File: src/rtl/digit_line_bcd_sprite.sv
// digit_line_bcd_sprite: HUD number renderer.
// Samples an unsigned value on an Update strobe, converts it to BCD with a
// sequential shift-add-3 (one bit per clock), commits the digits to a
// display bank and renders the glyph box under the current pixel.
// Optional feature macro: LEADING_ZERO_BLANK_EN (store leading zeros as blank).
//
// Handshake: Update is a single-cycle strobe and is always accepted. Busy is
// high while a conversion runs (SHIFT and COMMIT); an Update seen while busy
// is parked in a one-deep pending slot (last write wins). Done pulses for one
// cycle exactly when the new digits land in the display bank.
module digit_line_bcd_sprite #(
    parameter int COOR_X    = 16,
    parameter int COOR_Y    = 60,
    parameter int NUM_DIGIT = 3,
    parameter int VALUE_W   = 10,
    parameter int DIGIT_W   = 8,
    parameter int DIGIT_H   = 16
) (
    input  logic                       Clk,
    input  logic                       Reset_n,
    input  logic [9:0]                 DrawX,
    input  logic [9:0]                 DrawY,
    input  logic [VALUE_W-1:0]         Value,
    input  logic                       Update,
    output logic                       Busy,
    output logic                       Done,
    output logic                       IsDigit,
    output logic [3:0]                 DigitCode,
    output logic [$clog2(DIGIT_W)-1:0] GlyphX,
    output logic [$clog2(DIGIT_H)-1:0] GlyphY,
    output logic [1:0]                 dbg_state
);

    function automatic int pow10(input int n);
        int r;
        r = 1;
        for (int i = 0; i < n; i++) r = r * 10;
        return r;
    endfunction

    localparam int GX_W  = $clog2(DIGIT_W);
    localparam int GY_W  = $clog2(DIGIT_H);
    localparam int BCD_W = 4 * NUM_DIGIT;
    localparam int CNT_W = $clog2(VALUE_W + 1);

    localparam logic [VALUE_W-1:0] MAX_VAL = VALUE_W'(pow10(NUM_DIGIT) - 1);
    localparam logic [CNT_W-1:0]   CNT_TOP = CNT_W'(VALUE_W - 1);

    localparam logic [10:0] X_LO = 11'(COOR_X);
    localparam logic [10:0] X_HI = 11'(COOR_X + NUM_DIGIT * DIGIT_W);
    localparam logic [10:0] Y_LO = 11'(COOR_Y);
    localparam logic [10:0] Y_HI = 11'(COOR_Y + DIGIT_H);

    localparam logic [1:0] IDLE   = 2'd0;
    localparam logic [1:0] SHIFT  = 2'd1;
    localparam logic [1:0] COMMIT = 2'd2;

    logic [1:0]         state;
    logic [VALUE_W-1:0] bin_sr;
    logic [BCD_W-1:0]   bcd_sr;
    logic [CNT_W-1:0]   bit_cnt;
    logic               pend;
    logic [VALUE_W-1:0] pend_val;
    logic [BCD_W-1:0]   bank;

    logic [VALUE_W-1:0] sat_val;
    logic [BCD_W-1:0]   bcd_adj;
    logic [BCD_W-1:0]   commit_digits;

    logic [9:0]         rel_x;
    logic [9:0]         digit_idx;
    logic               in_box;
    logic [3:0]         code_sel;

    assign sat_val   = (Value > MAX_VAL) ? MAX_VAL : Value;
    assign Busy      = (state != IDLE);
    assign dbg_state = state;

    // Add-3 correction on every BCD nibble that is 5 or more before the shift
    always_comb begin
        bcd_adj = bcd_sr;
        for (int n = 0; n < NUM_DIGIT; n++) begin
            if (bcd_sr[4*n +: 4] >= 4'd5) bcd_adj[4*n +: 4] = bcd_sr[4*n +: 4] + 4'd3;
        end
    end

`ifdef LEADING_ZERO_BLANK_EN
    logic seen_nz;

    // Blank zeros left of the first non-zero digit; the last digit always shows
    always_comb begin
        commit_digits = bcd_sr;
        seen_nz       = 1'b0;
        for (int i = NUM_DIGIT - 1; i >= 1; i--) begin
            if (bcd_sr[4*i +: 4] != 4'd0) seen_nz = 1'b1;
            if (!seen_nz) commit_digits[4*i +: 4] = 4'hF;
        end
    end
`else
    // Zero-padded display: commit the BCD register as is
    always_comb begin
        commit_digits = bcd_sr;
    end
`endif

    // Conversion FSM: capture, shift-add-3 for VALUE_W cycles, commit
    always_ff @(posedge Clk) begin
        if (!Reset_n) begin
            state    <= IDLE;
            Done     <= 1'b0;
            pend     <= 1'b0;
            pend_val <= '0;
            bin_sr   <= '0;
            bcd_sr   <= '0;
            bit_cnt  <= '0;
            bank     <= '0;
        end else begin
            Done <= 1'b0;
            case (state)
                IDLE: begin
                    if (Update) begin
                        bin_sr  <= sat_val;
                        bcd_sr  <= '0;
                        bit_cnt <= CNT_TOP;
                        state   <= SHIFT;
                    end
                end
                SHIFT: begin
                    {bcd_sr, bin_sr} <= {bcd_adj[BCD_W-2:0], bin_sr, 1'b0};
                    if (bit_cnt == '0) state <= COMMIT;
                    else bit_cnt <= bit_cnt - 1'b1;
                    if (Update) begin
                        pend     <= 1'b1;
                        pend_val <= sat_val;
                    end
                end
                COMMIT: begin
                    bank <= commit_digits;
                    Done <= 1'b1;
                    // An Update on this very cycle is the newest pending value
                    if (Update || pend) begin
                        bin_sr  <= Update ? sat_val : pend_val;
                        bcd_sr  <= '0;
                        bit_cnt <= CNT_TOP;
                        pend    <= 1'b0;
                        state   <= SHIFT;
                    end else begin
                        state <= IDLE;
                    end
                end
                default: state <= IDLE;
            endcase
        end
    end

    assign rel_x     = DrawX - 10'(COOR_X);
    assign digit_idx = rel_x >> GX_W;
    assign in_box    = ({1'b0, DrawX} >= X_LO) && ({1'b0, DrawX} < X_HI) &&
                       ({1'b0, DrawY} >= Y_LO) && ({1'b0, DrawY} < Y_HI);

    // Pick the committed digit under the pixel; index 0 is the leftmost (MSD)
    always_comb begin
        code_sel = 4'hF;
        for (int i = 0; i < NUM_DIGIT; i++) begin
            if (digit_idx == 10'(i)) code_sel = bank[4*(NUM_DIGIT-1-i) +: 4];
        end
    end

    // Registered render outputs, one cycle behind DrawX/DrawY
    always_ff @(posedge Clk) begin
        if (!Reset_n) begin
            IsDigit   <= 1'b0;
            DigitCode <= 4'hF;
            GlyphX    <= '0;
            GlyphY    <= '0;
        end else if (in_box) begin
            IsDigit   <= (code_sel != 4'hF);
            DigitCode <= code_sel;
            GlyphX    <= GX_W'(rel_x);
            GlyphY    <= GY_W'(DrawY - 10'(COOR_Y));
        end else begin
            IsDigit   <= 1'b0;
            DigitCode <= 4'hF;
            GlyphX    <= '0;
            GlyphY    <= '0;
        end
    end

endmodule
File: config.mk
export PLATFORM = ihp-sg13g2
export DESIGN_NAME = digit_line_bcd_sprite
export DESIGN_NICKNAME = d
export VERILOG_FILES = /design/src/rtl/digit_line_bcd_sprite.sv
export SDC_FILE = /design/constraint.sdc
export NUM_CORES = 1
export LEC_CHECK = 0
export BUFFER_PORTS_ARGS = -buffer_cell sg13g2_buf_1
export CAP_MARGIN = 20
export CORE_MARGIN = 20
export CORE_UTILIZATION = 55
export DETAILED_ROUTE_END_ITERATION = 10
export PLACE_DENSITY = 0.87
export SLEW_MARGIN = 5
export SYNTH_ARGS = -nofsm -noshare
export SYNTH_HDL_FRONTEND = slang
export SYNTH_SLANG_ARGS = --single-unit
File: constraint.sdc
create_clock -name Clk -period 2.82 [get_ports Clk]
set_input_delay 0.846 -clock Clk [delete_from_list [all_inputs] [get_ports Clk]]
set_output_delay 0.846 -clock Clk [all_outputs]
set_load 0.05 [all_outputs]
# Yosys cells after proc, flatten, opt, wreduce, memory -nomap -nowiden
# Cells that the tools add are included.
# Widths: inputs -> output; s select.
# word_totals
register_bits	64
input_bits	33
output_inout_bits	16
elab_cells	77
# classes
n_addsub	6
magnitude_cmp	8
n_eq_ne	10
muxes	26
n_reduce_logical	15
# ops
cell	count
$mux 10	4
$pmux 12 s3	1
$mux 4	8
$pmux 10 s3	1
$mux 12	2
$ge 4x3->1 const B	3
$pmux 4 s3	1
$ge 10x5->1 const B	1
$ge 10x6->1 const B	1
$gt 10x10->1 const B	1
$logic_not 10->1	1
$lt 10x6->1 const B	1
$lt 10x7->1 const B	1
$ne 2x2->1 const B	5
$sub 10x5->10 const B	1
$add 4x2->4 const B	2
$eq 7x1->1 const B	1
$eq 7x2->1 const B	1
$pmux 2 s3	1
$reduce_and 3->1	2
$logic_not 4->1	1
$mux 1	4
$mux 2	2
$ne 4x4->1 const B	1
14 further kinds	18

# Depth between registers and ports, before layout
# Gate-level depths: netlist of run 1.
# depth
ltp_word	6
mapped_depth	7
mapped_depth_nobuf	5

# Least setup slack after synthesis of run 1
# Ideal clock, no wire load.
# synth_path
kind	input port to flip-flop
start	input port Reset_n
end	register DigitCode[0]
setup_ns	0.121
arrival_time_ns	1.461
required_ns	2.699
path_slack_ns	1.238
cell_stages	5
path_buffers	1
path_cell_list	buf_8 -> inv_2 -> nor4_2 -> nand4_1 -> or2_1
# synth_via
elab_chain_len	1
# synth_rtl
element	line_no	text
start, declared	20	input logic Reset_n,
$reduce_and 2->1 (no source line)	-	
end signal, assigned	178	DigitCode <= code_sel;
end, declared	28	output logic [3:0] DigitCode,
# Every way passes these cells.
# A chain may end at the register's enable or synchronous reset.

# Worst setup path in the final report of run 1
# layout_path
start	register state[1], in the netlist dbg_state[1]
end	output port Busy
# layout_via
elab_chain_len	1
# layout_rtl
element	line_no	text
start, declared	58	logic [1:0] state;
start signal, assigned	109	state <= IDLE;
start signal, assigned	125	state <= SHIFT;
start signal, assigned	130	if (bit_cnt == '0) state <= COMMIT;
$reduce_bool 2->1	76	assign Busy = (state != IDLE);
end, declared	25	output logic Busy,
# Every way passes these cells.

==> results.yml, run 1 <==
yosys:
  ys_seq_area_frac: 0.5421
  synth_top_cell_area_share: 0.5421
  synth_area_leader_cell: "dfrbpq_1"
  ys.flop_type: "dfrbpq_1"
  yosys-top-cells-area: "dfrbpq_1, nand2_1, a21oi_1, o21ai_1, nor2_1"
  ys_types: 28
  netlist_area_um2: 5784
  yosys_register_bits: 64
  syn_area_per_cell_um2: 16.29
  ys_warn_count: 1
  synthCells: 355
clock_tree:
  path_clk_slew_ns: 0.03
  insertion_delay_ns: 0.32
  tritoncts: "built"
  cts_setup_buffers: 0
  cts-buffers-inserted: 17
  cts.sinks: 64
  max-clock-path-buffers: 2
  cts-root-buf: "buf_4"
  post_cts_resized: 0
  hold_buffers: 0
  cts_max_level: 4
timing:
  slew_violations: 0
  drv_fanout: 1
  fin_worst_skew_ns: 0.002689
  setup_viol: 0
  final.setup.tns_ns: 0
  relSlewSlack: 0.8535
  whs_ns: 0.2968
  worst_slew_pin_slew_ns: 0.3673
  post-route-period-util: 0.6116
  post-route-min-period_ns: 1.725
  rsz0062_at_grt: "false"
  max_freq_ghz: 0.5798
  finalHoldViolCount: 0
die:
  coreArea_um2: 10050
  die_h_um: 142.6
  rows: 26
  taps: 0
  io_pins: 49
  start_util: 0.5757
  dieArea_um2: 20320
  die_width_um: 142.6
routing:
  post_drt_via_cell_ratio: 5.605
  wl_metal2_um: 5760
  num_vias: 2724
  first_iter_violations: 155
  avgRoutedWirePerCell_um: 21.08
  wirelength_um: 10250
  first_pass_iters: 4
  metal4_length_um: 239
  route.metal3.wl_um: 4200
  ant_nets: 0
  drc: 0
critical_path:
  cp-start-kind: "register"
  r2r_cells: 6
  slowest_delay_ns: 0.25
  cp_cell_sequence: "or2_1, buf_1"
  cp_max_fo: 7
  slowest_stage: "dfrbpq_1"
  cp.arrival_ns: 0.88
  worstPathRequired_ns: 1.97
  setup.worst_path.class: "register to primary output"
  endpoint_kind: "primary output"
global_route:
  antenna_found_initial: 0
  grt_pass1_wl_um: 16380
  grt_start_max_net_pins: 17
  grt_overflow: 0
  grtUsageTotal: 0.07167
  grt_pass1_vias: 2769
power_and_ir_drop:
  leakage_uw: 0.2348
  power_density_nw_per_um2: 302.1
  vdd_drop_max_uv: 3113
finish:
  multi_input_area_um2: 2417
  drive_above_1_share: 0.04321
  layout_common_cells: "buf_1, dfrbpq_1, tiehi"
  seqCellArea_um2: 3135
  final_common_cell: "buf_1"
  area_growth_pct: 20.29
  fin_area_um2: 6958
  nFillCells: 450
  diodes: 0
  num-nets-final: 521
  instances_no_fill: 486
outcome:
  violations: "max-fanout violations"
  status: "finished with violations"
hold_path:
  hold_path_class: "register to register"
  whs_path_depth: 2
placed_design:
  dp.cells: 469
  placed_cell_area_um2: 6566
  port_buffers: 48
  gp_congestion: 0.4531
  hpwlAfterDp_um: 7919
job:
  cap_violations: 0
## state kept, by name, summed over array words and instances, names as in the netlist
register / flops
pend: 1
bit_cnt: 4
bin_sr: 10
pend_val: 10
GlyphX: 3
dbg_state: 2
Done: 1
bank: 12
DigitCode: 4
bcd_sr: 12
GlyphY: 4
IsDigit: 1
## Yosys cell counts, types with 2 or more instances
cell and count:
dfrbpq_1 64, nand2_1 49, a21oi_1 38, nor2_1 35
o21ai_1 34, a22oi_1 21, or2_1 15, nand3_1 11
and2_1 10, nor3_1 10, buf_1 9, buf_2 8
nand2b_1 7, nor2b_1 7, a21o_1 5, inv_1 5
mux2_1 4, nand4_1 4, nor4_1 4, a221oi_1 3
xnor2_1 3, buf_4 2, nor4_2 2
## cell families (layout without fill, tap and decap cells)
family | after synthesis | count (layout) | share of synthesized area
compound gates | 101 | 101 | 0.1708
buf+inv | 26 | 94 | 0.03890
mux | 4 | 4 | 0.01255
other cells | 1 | 64 | 0.001255
xor+xnor | 3 | 3 | 0.007529
simple gates | 156 | 156 | 0.2268
flops | 64 | 64 | 0.5421
## worst max-delay path: cells and delay by family, from the launching register on
family,cells,cell delay (ns)
flip-flops,1,0.25
buffers and inverters,1,0.20
AND/OR/NAND/NOR,1,0.10
## through the flow
step	utilization	total power (µW)	setup WS, ns
global placement	0.6535	1440	0.8776
CTS	0.6925	2113	1.067
global route	0.6925	2170	1.015
floorplan	-	1400	1.238
detailed placement	0.6535	1446	0.7952
finish	0.6925	2102	1.095
## power by group
group | switching [µW] | internal [µW]
registers | 14.6 | 1260
clock network | 237 | 426
logic | 109 | 52.2
## area by class of cell
cell class | instances | area share
clock buffers | 17 | 0.05632
tie cells | 64 | 0.06675
flip-flops and latches | 64 | 0.4506
inverters | 6 | 0.004954
multi-input cells | 264 | 0.3473
repair buffers | 71 | 0.07405
## layer usage
| layer | part of all wire | GRT usage |
|---|---|---|
| Metal2 | 0.56 | 0.1866 |
| Metal3 | 0.41 | 0.1088 |
| Metal4 | 0.023 | 0.0009328 |
| Metal5 | 0.0044 | 0 |
## path summary, 6_finish.rpt
check               startpoint         to  slack [ns]
hold reg to reg        bank[5]    bank[5]        0.30
setup / recovery  dbg_state[1]       Busy        1.10
setup reg to reg  dbg_state[1]  bcd_sr[9]        1.38
hold / removal         bank[5]    bank[5]        0.30
Note: power is estimated with default switching activity, not from simulation.
==> inputs of run 2 (changes only) <==
- clock period: 2.82 -> 1.71 ns (I/O delays scaled with it)
==> run 2 against run 1 <==
  * The flow still finishes with violations (max-fanout violations)
  * Global-route usage is 0.43 points higher
  * Die area unchanged
  * Critical path depth rose by 1
  * Core utilization grew 0.36 points
  * Critical path type unchanged
==> results.yml, run 2 (synthesis results as in run 1) <==
critical_path:
  ff2ff_setup_slack_ns: 0.43
  cp_cell_sequence: "buf_1, or2_1, buf_1"
  slowest_delay_ns: 0.25
  cpMostUsedCell: "buf_1"
  setup.worst_path.class: "register to primary output"
  r2r_cells: 7
  r2r-end: "bcd_sr[5]"
  cp_top_family: "buffers and inverters"
  cp.arrival_ns: 1.06
  crit_buf_inv: 2
  slowest_stage: "dfrbpq_1"
  r2r-start: "dbg_state[0]"
  cp_max_fo: 7
  cp-start-kind: "register"
  endpoint_kind: "primary output"
  worstPathRequired_ns: 1.20
finish:
  layout_common_cells: "buf_1, dfrbpq_1, tiehi"
  diodes: 0
  final_common_cell: "buf_1"
  reg.largest.list: "bank: 12 flops, bcd_sr: 12 flops"
  final_core_util: 0.6961
  area_growth_pct: 20.92
  drive_above_1_share: 0.04703
  num-nets-final: 524
clock_tree:
  cts-buffers-inserted: 17
  cts_max_level: 4
  tritoncts: "built"
  insertion_delay_ns: 0.33
  path_clk_slew_ns: 0.03
  cts-root-buf: "buf_4"
  max-clock-path-buffers: 2
  hold_buffers: 0
  cts.sinks: 64
  cts_setup_buffers: 0
  post_cts_resized: 0
routing:
  metal4_length_um: 319
  route.metal3.wl_um: 4229
  first_iter_violations: 180
  first_pass_iters: 5
  wirelength_um: 10570
  avgRoutedWirePerCell_um: 21.62
  drc: 0
  num_vias: 2828
  post_drt_via_cell_ratio: 5.783
  ant_nets: 0
  wl_metal2_um: 6023
power_and_ir_drop:
  power_density_nw_per_um2: 498.5
  vdd_drop_max_uv: 4736
  leakage_uw: 0.2277
  total_power_uw: 3487
timing:
  max_freq_ghz: 0.6345
  fin_worst_skew_ns: 0.004065
  rsz0062_at_grt: "false"
  worst_slew_pin_slew_ns: 0.3382
  final.setup.tns_ns: 0
  finalWorstSetupSlack_ns: 0.1339
  post-route-min-period_ns: 1.576
  setup_viol: 0
  drv_fanout: 1
  post-route-period-util: 0.9217
  relSlewSlack: 0.8651
  finalHoldViolCount: 0
  slew_violations: 0
die:
  die_h_um: 142.6
  rows: 26
  start_util: 0.5757
  io_pins: 49
  coreArea_um2: 10050
  die_width_um: 142.6
  taps: 0
  dieArea_um2: 20320
global_route:
  grt_start_max_net_pins: 17
  grt_pass1_wl_um: 17090
  grt_overflow: 0
  antenna_found_initial: 0
  grtUsageTotal: 0.07596
  grt_pass1_vias: 2747
placed_design:
  hpwlAfterDp_um: 8290
  gp_congestion: 0.4531
  port_buffers: 48
  place_ws_ns: 0.1862
job:
  cap_violations: 0
hold_path:
  whs_path_depth: 2
  hold_path_class: "register to register"
  hp-start: "pend_val[5]"
  min_to: "pend_val[5]"
outcome:
  status: "finished with violations"
  violations: "max-fanout violations"
-- run 2: changes by cell type in the layout (fill, tap and decap cells not counted) --
cell / before / now
buf_4: 1 / 3
buf_1: 71 / 72
-- run 2: how the worst max path moves through the flow --
stage                      start      endpoint  depth (start not counted)
floorplan                Reset_n  DigitCode[0]                          5
global placement          Update     bcd_sr[3]                          6
detailed placement        Update    bcd_sr[11]                          6
CTS                 dbg_state[0]          Busy                          3
global route        dbg_state[0]          Busy                          3
finish              dbg_state[0]          Busy                          3
-- run 2: cell type report --
cell class | instances | area [µm²]
inverter | 6 | 34.47
timing repair buffer | 74 | 551.6
fill | 466 | 3054
multi-input combinational | 264 | 2417
tie | 64 | 464.5
clock buffer | 17 | 391.9
sequential | 64 | 3135
-- run 2: report_power, final --
| part | switching (µW) | total (µW) | internal, µW |
|---|---|---|---|
| combinational | 180 | 273 | 92.2 |
| sequential | 25.1 | 2110 | 2080 |
| clock | 404 | 1110 | 703 |
| total | 610 | 3490 | 2880 |
-- run 2: worst register-to-register path: cells and delay by family (launching register included) --
family	cells	stage delay [ns]
compound gates	2	0.17
buf+inv	2	0.39
flops	1	0.25
simple gates	3	0.34
-- run 2: layer usage --
metal / part of all wire / global-route usage / vias up
Metal1: - / - / 1493
Metal3: 0.40 / 0.1039 / 66
Metal5: 0 / 0 / -
Metal4: 0.030 / 0 / 0
Metal2: 0.57 / 0.2139 / 1269
-- run 2: through the flow --
step / hold WS (ns) / instances / cell area [µm²]
after global placement: 0.2871 / 472 / 6603
after global routing: 0.2977 / 489 / 6995
final: 0.2972 / 489 / 6995
after detailed placement: 0.2928 / 472 / 6603
after floorplan: 0.2746 / 418 / 6242
after CTS: 0.3016 / 489 / 6995
==> inputs of run 3 (changes only) <==
- BUFFER_PORTS_ARGS: -buffer_cell sg13g2_buf_1 -> -buffer_cell sg13g2_buf_2
==> run 3 against run 2 <==
  * The run still ends with max-fanout violations unresolved
  * Non-clock buffer count grew 1
  * Die area is the same
  * First-iteration DRC count shrank 9.4%
  * Wire length shrank 2.0%
  * Final area grew 1.1%
  * Sequential power is essentially flat
  * Critical endpoint unchanged
  * Highest routed layer unchanged
  * Total power shrank 0.22%
  * Register-to-register slack is essentially flat
  * Maximum frequency grew 5.5%
  * Global-route usage shrank 0.12 points
==> results.yml, run 3 (synthesis results as in run 1) <==
outcome:
  status: "finished with violations"
  violations: "max-fanout violations"
placed_design:
  gp_congestion: 0.4531
  port_buffers: 48
  hpwlAfterDp_um: 8118
  dp.cells: 473
die:
  taps: 0
  die_width_um: 142.6
  io_pins: 49
  coreArea_um2: 10050
  die_h_um: 142.6
  dieArea_um2: 20320
  rows: 26
  start_util: 0.5757
hold_path:
  hp-start: "bank[11]"
  hold_path_class: "register to register"
power_and_ir_drop:
  vdd_drop_max_uv: 7890
  switching_power_uw: 595.9
  pwr-share-clk: 0.314
  power_density_nw_per_um2: 491.8
  p_seq_frac: 0.605
  p_int_uw: 2883
  p_sw_frac: 0.1713
  p_comb_frac: 0.080
  leakage_uw: 0.2254
global_route:
  antenna_found_initial: 0
  grt_pass1_vias: 2833
  grtUsageTotal: 0.07475
  grt_start_max_net_pins: 17
  grt_pass1_wl_um: 16860
  grt_overflow: 0
finish:
  diodes: 0
  drive_above_1_share: 0.1408
  reg.largest.list: "bank: 12 flops, bcd_sr: 12 flops"
  instances_no_fill: 490
  area_growth_pct: 22.30
  num-nets-final: 525
  final_core_util: 0.7040
  nFillCells: 465
  layout_common_cells: "dfrbpq_1, tiehi, nand2_1"
routing:
  first_pass_iters: 4
  num_vias: 2778
  avgRoutedWirePerCell_um: 21.14
  post_drt_via_cell_ratio: 5.669
  ant_nets: 0
  first_iter_violations: 163
  drc: 0
  wirelength_um: 10360
timing:
  post-route-period-util: 0.8738
  finalHoldViolCount: 0
  drv_fanout: 1
  fin_worst_skew_ns: 0.003575
  relSlewSlack: 0.8820
  max_freq_ghz: 0.6692
  worst_slew_pin_slew_ns: 0.2959
  final.setup.tns_ns: 0
  setup_viol: 0
  rsz0062_at_grt: "false"
  slew_violations: 0
  post-route-min-period_ns: 1.494
clock_tree:
  path_clk_slew_ns: 0.03
  max-clock-path-buffers: 2
  cts-root-buf: "buf_4"
  post_cts_resized: 0
  cts_setup_buffers: 0
  cts-buffers-inserted: 17
  hold_buffers: 0
  cts.sinks: 64
  cts_max_level: 4
  insertion_delay_ns: 0.33
  tritoncts: "built"
critical_path:
  slowest_delay_ns: 0.23
  ff2ff_setup_slack_ns: 0.42
  worstPathRequired_ns: 1.20
  critPathLaunch: "dbg_state[1]"
  cp-start-kind: "register"
  slowest_stage: "dfrbpq_1"
  cp_max_fo: 8
  cp.arrival_ns: 0.98
  setup.worst_path.class: "register to primary output"
  cp_cell_sequence: "buf_1, or2_1, buf_2"
  endpoint_kind: "primary output"
  r2r-start: "dbg_state[1]"
job:
  cap_violations: 0
[run 3: final timing paths]
path          endpoint  depth (start not counted)
min reg2reg   bank[11]                          2
max reg2reg  bin_sr[9]                          6
min           bank[11]                          2
max               Busy                          3
[run 3: worst max-delay path, delay by kind of cell, from the launching register on]
family,cells,cell delay (ns)
buf+inv,2,0.32
simple gates,1,0.11
flops,1,0.23
[run 3: metal layers]
layer,part of all wire,track usage,wire [µm],vias to the layer above
Metal5,0,0,0,-
Metal4,0.060,0.003498,618,0
Metal3,0.40,0.1074,4190,112
Metal2,0.54,0.2001,5548,1177
Metal1,-,-,-,1489
[run 3: layout make-up]
| type | instances | area [µm²] | share of cell area |
|---|---|---|---|
| sequential | 64 | 3135 | 0.4432 |
| multi-input combinational | 264 | 2417 | 0.3416 |
| timing repair buffer | 75 | 631.4 | 0.08925 |
| tie | 64 | 464.5 | 0.06566 |
| clock buffer | 17 | 391.9 | 0.05540 |
| inverter | 6 | 34.47 | 0.004873 |
[run 3: power groups by stage]
stage | combinational (µW) | clock (µW) | sequential (µW)
global route | 312 | 1180 | 2110
global placement | 263 | 0 | 2120
detailed placement | 273 | 0 | 2120
CTS | 274 | 1110 | 2110
finish | 279 | 1090 | 2110
floorplan | 186 | 0 | 2120
[run 3: per-stage QoR]
| step | total power (µW) | cell area [µm²] | setup WS [ns] | hold WS [ns] |
|---|---|---|---|---|
| 4_1_cts | 3493 | 7074 | 0.1793 | 0.3000 |
| 6_report | 3479 | 7074 | 0.2158 | 0.3000 |
| 3_3_place_gp | 2386 | 6682 | 0.2809 | 0.2872 |
| 3_5_place_dp | 2398 | 6682 | 0.2177 | 0.2912 |
| 5_1_grt | 3600 | 7074 | 0.1321 | 0.2935 |
| 2_1_floorplan | 2309 | 6242 | 0.4613 | 0.2746 |
